<file path="src/rtl/parity_pkg.sv">
// -----------------------------------------------------------------------------
// parity_pkg
//   Shared definitions for the parity streaming unit:
//     - state_e        : frame tracking state (IDLE between frames, ACTIVE inside)
//     - PARITY_EVEN/ODD: values of the parity mode bit
//     - reduce_par     : reduction parity of a word of arbitrary width
// -----------------------------------------------------------------------------
package parity_pkg;

    typedef enum logic [0:0] {
        IDLE   = 1'b0,
        ACTIVE = 1'b1
    } state_e;

    localparam logic PARITY_EVEN = 1'b0;
    localparam logic PARITY_ODD  = 1'b1;

    // Widest word the parity helper accepts. Callers zero-extend narrower words
    // into this width; zero bits do not change the XOR reduction.
    localparam int PAR_MAX_W = 1024;

    // Reduction parity over the low 'width' bits of 'value'. Bits at or above
    // 'width' are ignored so callers need not guarantee a clean extension.
    function automatic logic reduce_par(input logic [PAR_MAX_W-1:0] value,
                                        input int unsigned          width);
        logic p;
        p = 1'b0;
        for (int unsigned i = 0; i < PAR_MAX_W; i++) begin
            if (i < width) begin
                p = p ^ value[i];
            end
        end
        return p;
    endfunction

endpackage

</file>
<file path="src/rtl/parity_err_counter.sv">
// -----------------------------------------------------------------------------
// parity_err_counter
//   Saturating event counter with a synchronous clear.
//   Ports:
//     clk    in   clock, rising edge
//     rst_n  in   asynchronous active-low reset
//     clr    in   synchronous clear; wins over inc, but an inc in the same
//                 cycle is still counted (result 1)
//     inc    in   count one event this cycle
//     count  out  CNT_W-bit count, holds at all-ones
// -----------------------------------------------------------------------------
module parity_err_counter #(
    parameter int CNT_W = 8
) (
    input  logic             clk,
    input  logic             rst_n,
    input  logic             clr,
    input  logic             inc,
    output logic [CNT_W-1:0] count
);

    localparam logic [CNT_W-1:0] CNT_MAX = '1;

    always_ff @(posedge clk or negedge rst_n) begin
        if (!rst_n) begin
            count <= '0;
        end else if (clr) begin
            // Clearing must not lose an error that lands in the same cycle.
            count <= inc ? CNT_W'(1) : '0;
        end else if (inc && (count != CNT_MAX)) begin
            count <= count + CNT_W'(1);
        end
    end

endmodule

</file>
<file path="src/rtl/parity_stream_unit.sv">
// -----------------------------------------------------------------------------
// parity_stream_unit
//   Streaming parity generator/checker with one registered pipeline stage.
//   Each accepted word gets a generated parity bit and an optional check of
//   the received parity; words are grouped into frames (closed by in_last or
//   after MAX_FRAME words) and a frame parity is reported when a frame closes.
//
//   Handshake (both sides): a word moves when valid && ready are both high at
//   a rising edge. in_ready = !out_valid || out_ready, so the single output
//   register is refilled in the same cycle it drains. While out_valid is high
//   and out_ready is low, all out_* hold their values.
//
//   Ports:
//     clk, rst_n        clock (rising edge), async active-low reset
//     cfg_odd           parity mode for the next frame (0 even, 1 odd)
//     chk_en            enable checking of in_par
//     clr_count         synchronous clear of err_count
//     in_valid/in_ready input handshake
//     in_data, in_par   input word and its received parity bit
//     in_last           last word of a frame
//     out_valid/out_ready output handshake
//     out_data          registered input word
//     out_par           generated parity of out_data
//     out_err           received parity mismatch (0 when checking disabled)
//     out_last          word closed its frame (in_last or MAX_FRAME reached)
//     frame_valid       one-cycle pulse when the closing word is first shown
//     frame_par         frame parity, valid with frame_valid
//     frame_trunc       frame closed by MAX_FRAME without in_last
//     err_count         saturating count of words with out_err=1
// -----------------------------------------------------------------------------
module parity_stream_unit
    import parity_pkg::*;
#(
    parameter int DATA_W    = 8,
    parameter int MAX_FRAME = 16,
    parameter int CNT_W     = 8
) (
    input  logic              clk,
    input  logic              rst_n,
    input  logic              cfg_odd,
    input  logic              chk_en,
    input  logic              clr_count,
    input  logic              in_valid,
    output logic              in_ready,
    input  logic [DATA_W-1:0] in_data,
    input  logic              in_par,
    input  logic              in_last,
    output logic              out_valid,
    input  logic              out_ready,
    output logic [DATA_W-1:0] out_data,
    output logic              out_par,
    output logic              out_err,
    output logic              out_last,
    output logic              frame_valid,
    output logic              frame_par,
    output logic              frame_trunc,
    output logic [CNT_W-1:0]  err_count
);

    // Word counter wide enough to hold MAX_FRAME itself.
    localparam int CW = (MAX_FRAME > 1) ? $clog2(MAX_FRAME + 1) : 1;
    localparam logic [CW-1:0] FRAME_LIMIT = CW'(MAX_FRAME);

    state_e        state;
    logic [CW-1:0] count;
    logic          acc;
    logic          mode_q;

    logic          xfer;
    logic          mode_eff;
    logic          data_par;
    logic          word_par;
    logic          word_err;
    logic [CW-1:0] count_next;
    logic          acc_next;
    logic          close;

    assign in_ready = !out_valid || out_ready;
    assign xfer     = in_valid && in_ready;

    // The first word of a frame sees cfg_odd directly; later words use the
    // value latched with that first word, so mid-frame changes wait a frame.
    assign mode_eff = (state == IDLE) ? cfg_odd : mode_q;

    assign data_par = reduce_par(PAR_MAX_W'(in_data), DATA_W);
    assign word_par = data_par ^ mode_eff;
    assign word_err = chk_en && (in_par != word_par);

    // Count and accumulator as they stand including the current word.
    assign count_next = (state == IDLE) ? CW'(1) : (count + CW'(1));
    assign acc_next   = ((state == IDLE) ? 1'b0 : acc) ^ data_par;
    assign close      = in_last || (count_next == FRAME_LIMIT);

    // Frame tracking.
    always_ff @(posedge clk or negedge rst_n) begin
        if (!rst_n) begin
            state  <= IDLE;
            count  <= '0;
            acc    <= 1'b0;
            mode_q <= PARITY_EVEN;
        end else if (xfer) begin
            if (close) begin
                state <= IDLE;
                count <= '0;
                acc   <= 1'b0;
            end else begin
                state <= ACTIVE;
                count <= count_next;
                acc   <= acc_next;
            end
            mode_q <= mode_eff;
        end
    end

    // Output word register.
    always_ff @(posedge clk or negedge rst_n) begin
        if (!rst_n) begin
            out_valid <= 1'b0;
            out_data  <= '0;
            out_par   <= 1'b0;
            out_err   <= 1'b0;
            out_last  <= 1'b0;
        end else if (xfer) begin
            out_valid <= 1'b1;
            out_data  <= in_data;
            out_par   <= word_par;
            out_err   <= word_err;
            out_last  <= close;
        end else if (out_ready) begin
            out_valid <= 1'b0;
        end
    end

    // Frame report: pulses together with the first presentation of the
    // closing word and does not wait for out_ready.
    always_ff @(posedge clk or negedge rst_n) begin
        if (!rst_n) begin
            frame_valid <= 1'b0;
            frame_par   <= 1'b0;
            frame_trunc <= 1'b0;
        end else if (xfer && close) begin
            frame_valid <= 1'b1;
            frame_par   <= acc_next ^ mode_eff;
            frame_trunc <= !in_last;
        end else begin
            frame_valid <= 1'b0;
            frame_par   <= 1'b0;
            frame_trunc <= 1'b0;
        end
    end

    parity_err_counter #(
        .CNT_W (CNT_W)
    ) u_err_counter (
        .clk   (clk),
        .rst_n (rst_n),
        .clr   (clr_count),
        .inc   (xfer && word_err),
        .count (err_count)
    );

endmodule

</file>
<file path="config.mk">
export PLATFORM = asap7
export DESIGN_NAME = parity_stream_unit
export DESIGN_NICKNAME = d
export VERILOG_FILES = /design/src/rtl/parity_pkg.sv /design/src/rtl/parity_err_counter.sv /design/src/rtl/parity_stream_unit.sv
export SDC_FILE = /design/constraint.sdc
export NUM_CORES = 1
export LEC_CHECK = 0
export ABC_AREA = 1
export ABC_CLOCK_PERIOD_IN_PS = 820
export BUFFER_PORTS_ARGS = -buffer_cell BUFx4_ASAP7_75t_R
export CAP_MARGIN = 20
export CORE_ASPECT_RATIO = 1.4
export CORE_MARGIN = 0.5
export CORE_UTILIZATION = 45
export CORNER = BC
export CTS_CLUSTER_SIZE = 40
export DETAILED_ROUTE_END_ITERATION = 10
export GPL_ROUTABILITY_DRIVEN = 0
export PLACE_DENSITY_LB_ADDON = 0.2
export SYNTH_ARGS = -nofsm -noshare
export SYNTH_HDL_FRONTEND = slang
export SYNTH_HIERARCHICAL = 1
export SYNTH_MINIMUM_KEEP_SIZE = 0
export SYNTH_SLANG_ARGS = --single-unit
</file>
<file path="constraint.sdc">
# times in ps, capacitances in fF
create_clock -name clk -period 820 [get_ports clk]
set_clock_uncertainty 20 [all_clocks]
set_input_delay 164 -clock clk [delete_from_list [all_inputs] [get_ports clk]]
set_output_delay 164 -clock clk [all_outputs]
set_load 0.5 [all_outputs]
</file>
==> metrics.yaml, run 1 <==
p_int_uw: 96.86
cts_tree: "built"
grt_pass1_vias: 1917
num-nets-final: 308
timing.final.hold_violations: 0
yosys.area.top_type_share: 0.4056
areaGrowthSynthToFinish_pct: 27.18
timing.final.crit_period_ps: 433.0
worstSetupEndpointType: "primary output"
diodes: 0
ys_seq_elements: 31
rsz0062_at_grt: "no"
post_dp_cell_area_um2: 36.07
worstMarginPinSlew_ps: 98.08
start_kind: "primary input"
grt_usage: 0.07779
root_buffer: "BUFx2"
p_leak_uw: 0.01768
maxSlewHeadroom: 0.6935
htreeDepth: 2
m2_length_um: 179
die_w_um: 7.781
max_freq_mhz: 2310
wl_m4_um: 23
ctsHoldBuffers: 0
final_max_slew_viol_count: 0
cts.sinks: 31
num_rows: 35
syn_area_um2: 28.97
worst_ir_drop_vdd_mv: 0.8612
routed.top_layer: "M5"
drive_gt1_frac: 0.2577
path_clk_slew_ps: 21
ios: 41
ys_seq_area_frac: 0.4056
syn_area_per_cell_um2: 0.1323
worstPathRequired_ps: 636
swShare: 0.3574
maxCapViolCount: 0
viasPerCell: 5.438
seqPwrFrac: 0.362
place_ws_ps: 385.0
grt_pass1_wl_um: 818
die_area_um2: 81.65
cts_setup_buffers: 0
crit_fanout: 12
die_h_um: 10.49
cts_buffers: 5
status: "completed"
synthArstFlopShare: 1.000
routed_wl_um: 460
dr.pass1.iters: 2
drc: 0
min_path_type: "reg -> reg"
ctsResizeCount: 0
power_uw: 150.8
core_um2: 63.28
m3_wirelength_um: 240
wire_per_inst_um: 1.274
ant_nets: 0
worst_slack_ps: 387.0
drt_iter0_markers: 28
synth_most_common_cell: "INVx1"
yosys-top-cells-area: "DFFASRHQNx1, OAI21x1, INVx1"
fin_setup_tns_ps: 0
synth_top_area_cell: "DFFASRHQNx1"
power.density_nw_per_um2: 4092
power_switching_uw: 53.87
clock_latency_ps: 38
synth_common_cells: "INVx1, DFFASRHQNx1, NAND2x1"
yosysWarningCount: 33
synthCells: 219
place.port_buffers: 40
ys_types: 27
utilization: 0.5823
cp.arrival_ps: 249
fin_crit_sh: 0.5280
clockPowerShare: 0.271
cts_buffer_depth: 2
start_util: 0.4578
routed-via-count: 1963
critPathKind: "in -> out"
grt_max_degree: 32
synthFlopType: "DFFASRHQNx1"
grt_overflow: 0
final-setup-viol-count: 0
hpwl_um: 365
fin_area_um2: 36.84
pwr-share-comb: 0.367
layout by cell type (no fill, tap or decap):
cell,Yosys,final
AOI21x1,9,9
OAI22x1,1,1
OAI21x1,17,17
AO22x1,1,1
OA211x2,1,1
OR5x1,1,1
BUFx2,4,5
XOR2x2,3,3
OA21x2,4,4
XOR2x1,2,2
BUFx8,0,1
NOR2x1,20,20
DFFASRHQNx1,31,31
NAND3x2,2,2
BUFx4,0,40
AO21x1,16,16
AND3x1,12,12
NAND3x1,6,6
BUFx12,0,1
AND2x2,6,6
INVx4,1,1
INVx2,1,1
TIEHIx1,2,31
OR3x1,1,1
NOR2x2,5,5
AO32x1,2,2
NAND2x2,4,4
XNOR2x2,1,1
INVx1,44,44
NAND2x1,22,22
through the flow:
| stage | hold slack, ps | instances |
|---|---|---|
| floorplan | 16.89 | 248 |
| global placement | 18.94 | 354 |
| detailed placement | 19.97 | 354 |
| CTS | 20.04 | 361 |
| global route | 21.79 | 361 |
| finish | 19.34 | 361 |
cell families (layout without fill, tap and decap cells):
group	after synthesis	in the layout	share of synthesized area
flops	31	31	0.4056
simple gates	79	79	0.2869
other cells	2	31	0.003020
xor+xnor	6	6	0.03422
buf+inv	50	93	0.08153
compound gates	51	51	0.1887
area by class of cell:
cell class,instances,area [um2]
Timing Repair Buffer,40,4.082
Tie cell,31,1.356
Inverter,46,2.070
Fill cell,389,26.43
Clock buffer,7,0.7727
Tap cell,70,2.041
Sequential cell,31,11.75
Multi-Input combinational cell,136,14.77
sequential cells by signal, summed over array words and instances (netlist names):
name and count:
acc 1, count 5, frame_par 1, frame_trunc 1, frame_valid 1, mode_q 1
out_data 8, out_err 1, out_last 1, out_par 1, out_valid 1, state 1
u_err_counter/count 8
power groups by stage:
stage / Clock [uW] / Sequential, uW / Combinational (uW)
2_1_floorplan: 0 / 55.3 / 39.4
3_3_place_gp: 0 / 55.9 / 55.4
3_5_place_dp: 0 / 56.0 / 55.7
4_1_cts: 41.1 / 54.7 / 55.8
5_1_grt: 43.0 / 55.1 / 58.2
6_report: 40.9 / 54.6 / 55.3
path summary, 6_finish.rpt:
check,startpoint,to,slack [ps],cells after the start
worst min register to register,out_par,out_par,19,1
min in group asynchronous,rst_n,out_data[7],113,1
worst max register to register,state,u_err_counter/count[2],536,10
worst min-delay path,out_par,out_par,19,1
worst max-delay path,out_ready,in_ready,387,4
max in group asynchronous,rst_n,state,649,1
critical path, cell delays in order:
cell	delay (ps)
BUFx4	14
INVx1	8
NAND2x1	30
BUFx4	30
routing by layer:
| metal | GRT usage | vias up |
|---|---|---|
| M7 | 0 | - |
| M6 | 0 | 0 |
| M5 | 0.02832 | 0 |
| M4 | 0.02101 | 22 |
| M3 | 0.1616 | 80 |
| M2 | 0.1700 | 1067 |
| M1 | - | 794 |
Note: power is estimated with default switching activity, not from simulation.
==> run 2: changes to the inputs <==
--- a/config.mk
+++ b/config.mk
@@ -6,7 +6,7 @@
 export NUM_CORES = 1
 export LEC_CHECK = 0
 export ABC_AREA = 1
-export ABC_CLOCK_PERIOD_IN_PS = 820
+export ABC_CLOCK_PERIOD_IN_PS = 350
 export BUFFER_PORTS_ARGS = -buffer_cell BUFx4_ASAP7_75t_R
 export CAP_MARGIN = 20
 export CORE_ASPECT_RATIO = 1.4
==> constraint.sdc (replaced) <==
# times in ps, capacitances in fF
create_clock -name clk -period 350 [get_ports clk]
set_clock_uncertainty 20 [all_clocks]
set_input_delay 70 -clock clk [delete_from_list [all_inputs] [get_ports clk]]
set_output_delay 70 -clock clk [all_outputs]
set_load 0.5 [all_outputs]
==> run 2 against run 1 <==
Highest routed layer unchanged. Via count is 1.1% higher. Critical endpoint is now u_err_counter/count[1]. Clock power is 140% higher. Count of clock-buffer cells in the layout stayed put.
==> metrics.yaml, run 2 (synthesis results as in run 1) <==
status: "completed"  # unchanged
most-common-layout-cells: "INVx1, BUFx4, DFFASRHQNx1, TIEHIx1, NAND2x1"  # unchanged
maxSlewHeadroom: 0.6914  # was 0.6935
diodes: 0  # unchanged
ctsResizeCount: 0  # unchanged
p_leak_uw: 0.01794  # was 0.01768 uW
routed_wl_um: 464  # was 460 um
worstSetupEndpointType: "flop"  # was primary output
grt_usage: 0.07997  # was 0.07779
ios: 41  # unchanged
grt_max_degree: 32  # unchanged
cp.arrival_ps: 291  # was 249 ps
timing.final.hold_violations: 0  # unchanged
start_kind: "primary input"  # unchanged
viasPerCell: 5.453  # was 5.438
worstMarginPinSlew_ps: 98.74  # was 98.08 ps
drive_gt1_frac: 0.2653  # was 0.2577
num-nets-final: 310  # was 308
m2_length_um: 162  # was 179 um
worst_ir_drop_vdd_mv: 2.109  # was 0.8612 mV
final_max_slew_viol_count: 0  # unchanged
worstPathRequired_ps: 353  # was 636 ps
critPathKind: "in -> reg"  # was in -> out
fillers: 362  # was 389
rsz0062_at_grt: "no"  # unchanged
start_util: 0.4578  # unchanged
ctsHoldBuffers: 0  # unchanged
timing.final.crit_period_ps: 287.8
die_h_um: 10.49  # unchanged
power.density_nw_per_um2: 9664  # was 4092 nW/um2
top_regs: "out_data (8), u_err_counter/count (8), count (5)"  # unchanged
areaGrowthSynthToFinish_pct: 28.03  # was 27.18%
hpwl_um: 372.8  # was 365 um
post_dp_cell_area_um2: 36.25  # was 36.07 um2
routed-via-count: 1985  # was 1963
drc: 0  # unchanged
routed.top_layer: "M5"  # unchanged
place.port_buffers: 40  # unchanged
die_w_um: 7.781  # unchanged
wire_per_inst_um: 1.275  # was 1.274 um
max_freq_mhz: 3475
cts_setup_buffers: 0  # unchanged
crit_fanout: 5  # was 12
final-setup-viol-count: 0  # unchanged
num_rows: 35  # unchanged
rrSetupSlack_ps: 78  # was 536 ps
maxCapViolCount: 0  # unchanged
grt_overflow: 0  # unchanged
ant_nets: 0  # unchanged
dr.pass1.iters: 4  # was 2
cts.sinks: 31  # unchanged
m3_wirelength_um: 258  # was 240 um
fin_crit_sh: 0.8222
cts_buffers: 5  # unchanged
root_buffer: "BUFx2"  # unchanged
cts_tree: "built"  # unchanged
min_path_type: "in -> async"  # was reg -> reg
clock_latency_ps: 37  # was 38 ps
fin_setup_tns_ps: 0  # unchanged
drt_iter0_markers: 44  # was 28
cts_buffer_depth: 2  # unchanged
mostFrequentLayoutCell: "INVx1"  # unchanged
fin_area_um2: 37.09  # was 36.84 um2
wl_m4_um: 29  # was 23 um
grt_pass1_vias: 1954  # was 1917
path_clk_slew_ps: 22  # was 21 ps
grt_pass1_wl_um: 828  # was 818 um
core_um2: 63.28  # unchanged
htreeDepth: 2  # unchanged
die_area_um2: 81.65  # unchanged
-- run 2: cell count changes in the layout (fill, tap and decap cells not counted) --
cell	previous run	this run
INVx3	0	1
BUFx3	0	2
-- run 2: final timing paths --
| kind | cells after the start | endpoint | startpoint |
|---|---|---|---|
| min | 1 | out_data[7] | rst_n |
| max in group asynchronous | 1 | frame_trunc | rst_n |
| max reg2reg | 11 | u_err_counter/count[0] | state |
| max | 13 | u_err_counter/count[1] | in_data[1] |
| min reg2reg | 1 | out_par | out_par |
| min in group clk | 1 | out_par | out_par |
-- run 2: power breakdown --
part / internal [uW] / switching [uW] / total, uW
clock: 52.7 / 47.2 / 99.9
combinational: 60.9 / 69.7 / 131
sequential: 115 / 12.5 / 128
-- run 2: cell type report --
cell class	count	area, um2	share of cell area
clock buffer	7	0.7727	0.02083
clock inverter	1	0.07290	0.001965
inverter	46	2.070	0.05582
multi-input combinational	136	14.77	0.3982
sequential	31	11.75	0.3168
tap	70	2.041	0.05503
tie	31	1.356	0.03656
timing repair buffer	42	4.257	0.1148
-- run 2: worst max-delay path, cell delays in order --
cell,delay [ps]
BUFx4,17
XOR2x1,18
XOR2x2,29
INVx1,16
NAND3x2,19
NAND2x2,11
NAND2x1,13
AOI21x1,14
NOR2x1,16
OAI21x1,23
NAND2x2,23
INVx4,10
OAI21x1,10
-- run 2: stage by stage --
step / total power (uW) / util / std cells / hold slack (ps) / worst slack [ps]
global route: 371.9 / 0.5862 / 364 / 18.34 / 52.20
finish: 358.4 / 0.5862 / 364 / 19.00 / 62.24
global placement: 261.6 / 0.5728 / 356 / 19.02 / 27.75
floorplan: 221.9 / - / 248 / 16.89 / 40.18
CTS: 360.4 / 0.5862 / 364 / 19.14 / 61.95
detailed placement: 262.3 / 0.5728 / 356 / 18.89 / 23.80
-- run 2: routing by layer --
metal | GRT usage | vias to the layer above
M1 | - | 799
M2 | 0.1675 | 1075
M3 | 0.1732 | 88
M4 | 0.02048 | 23
M5 | 0.02832 | 0
M6 | 0 | 0
M7 | 0 | -
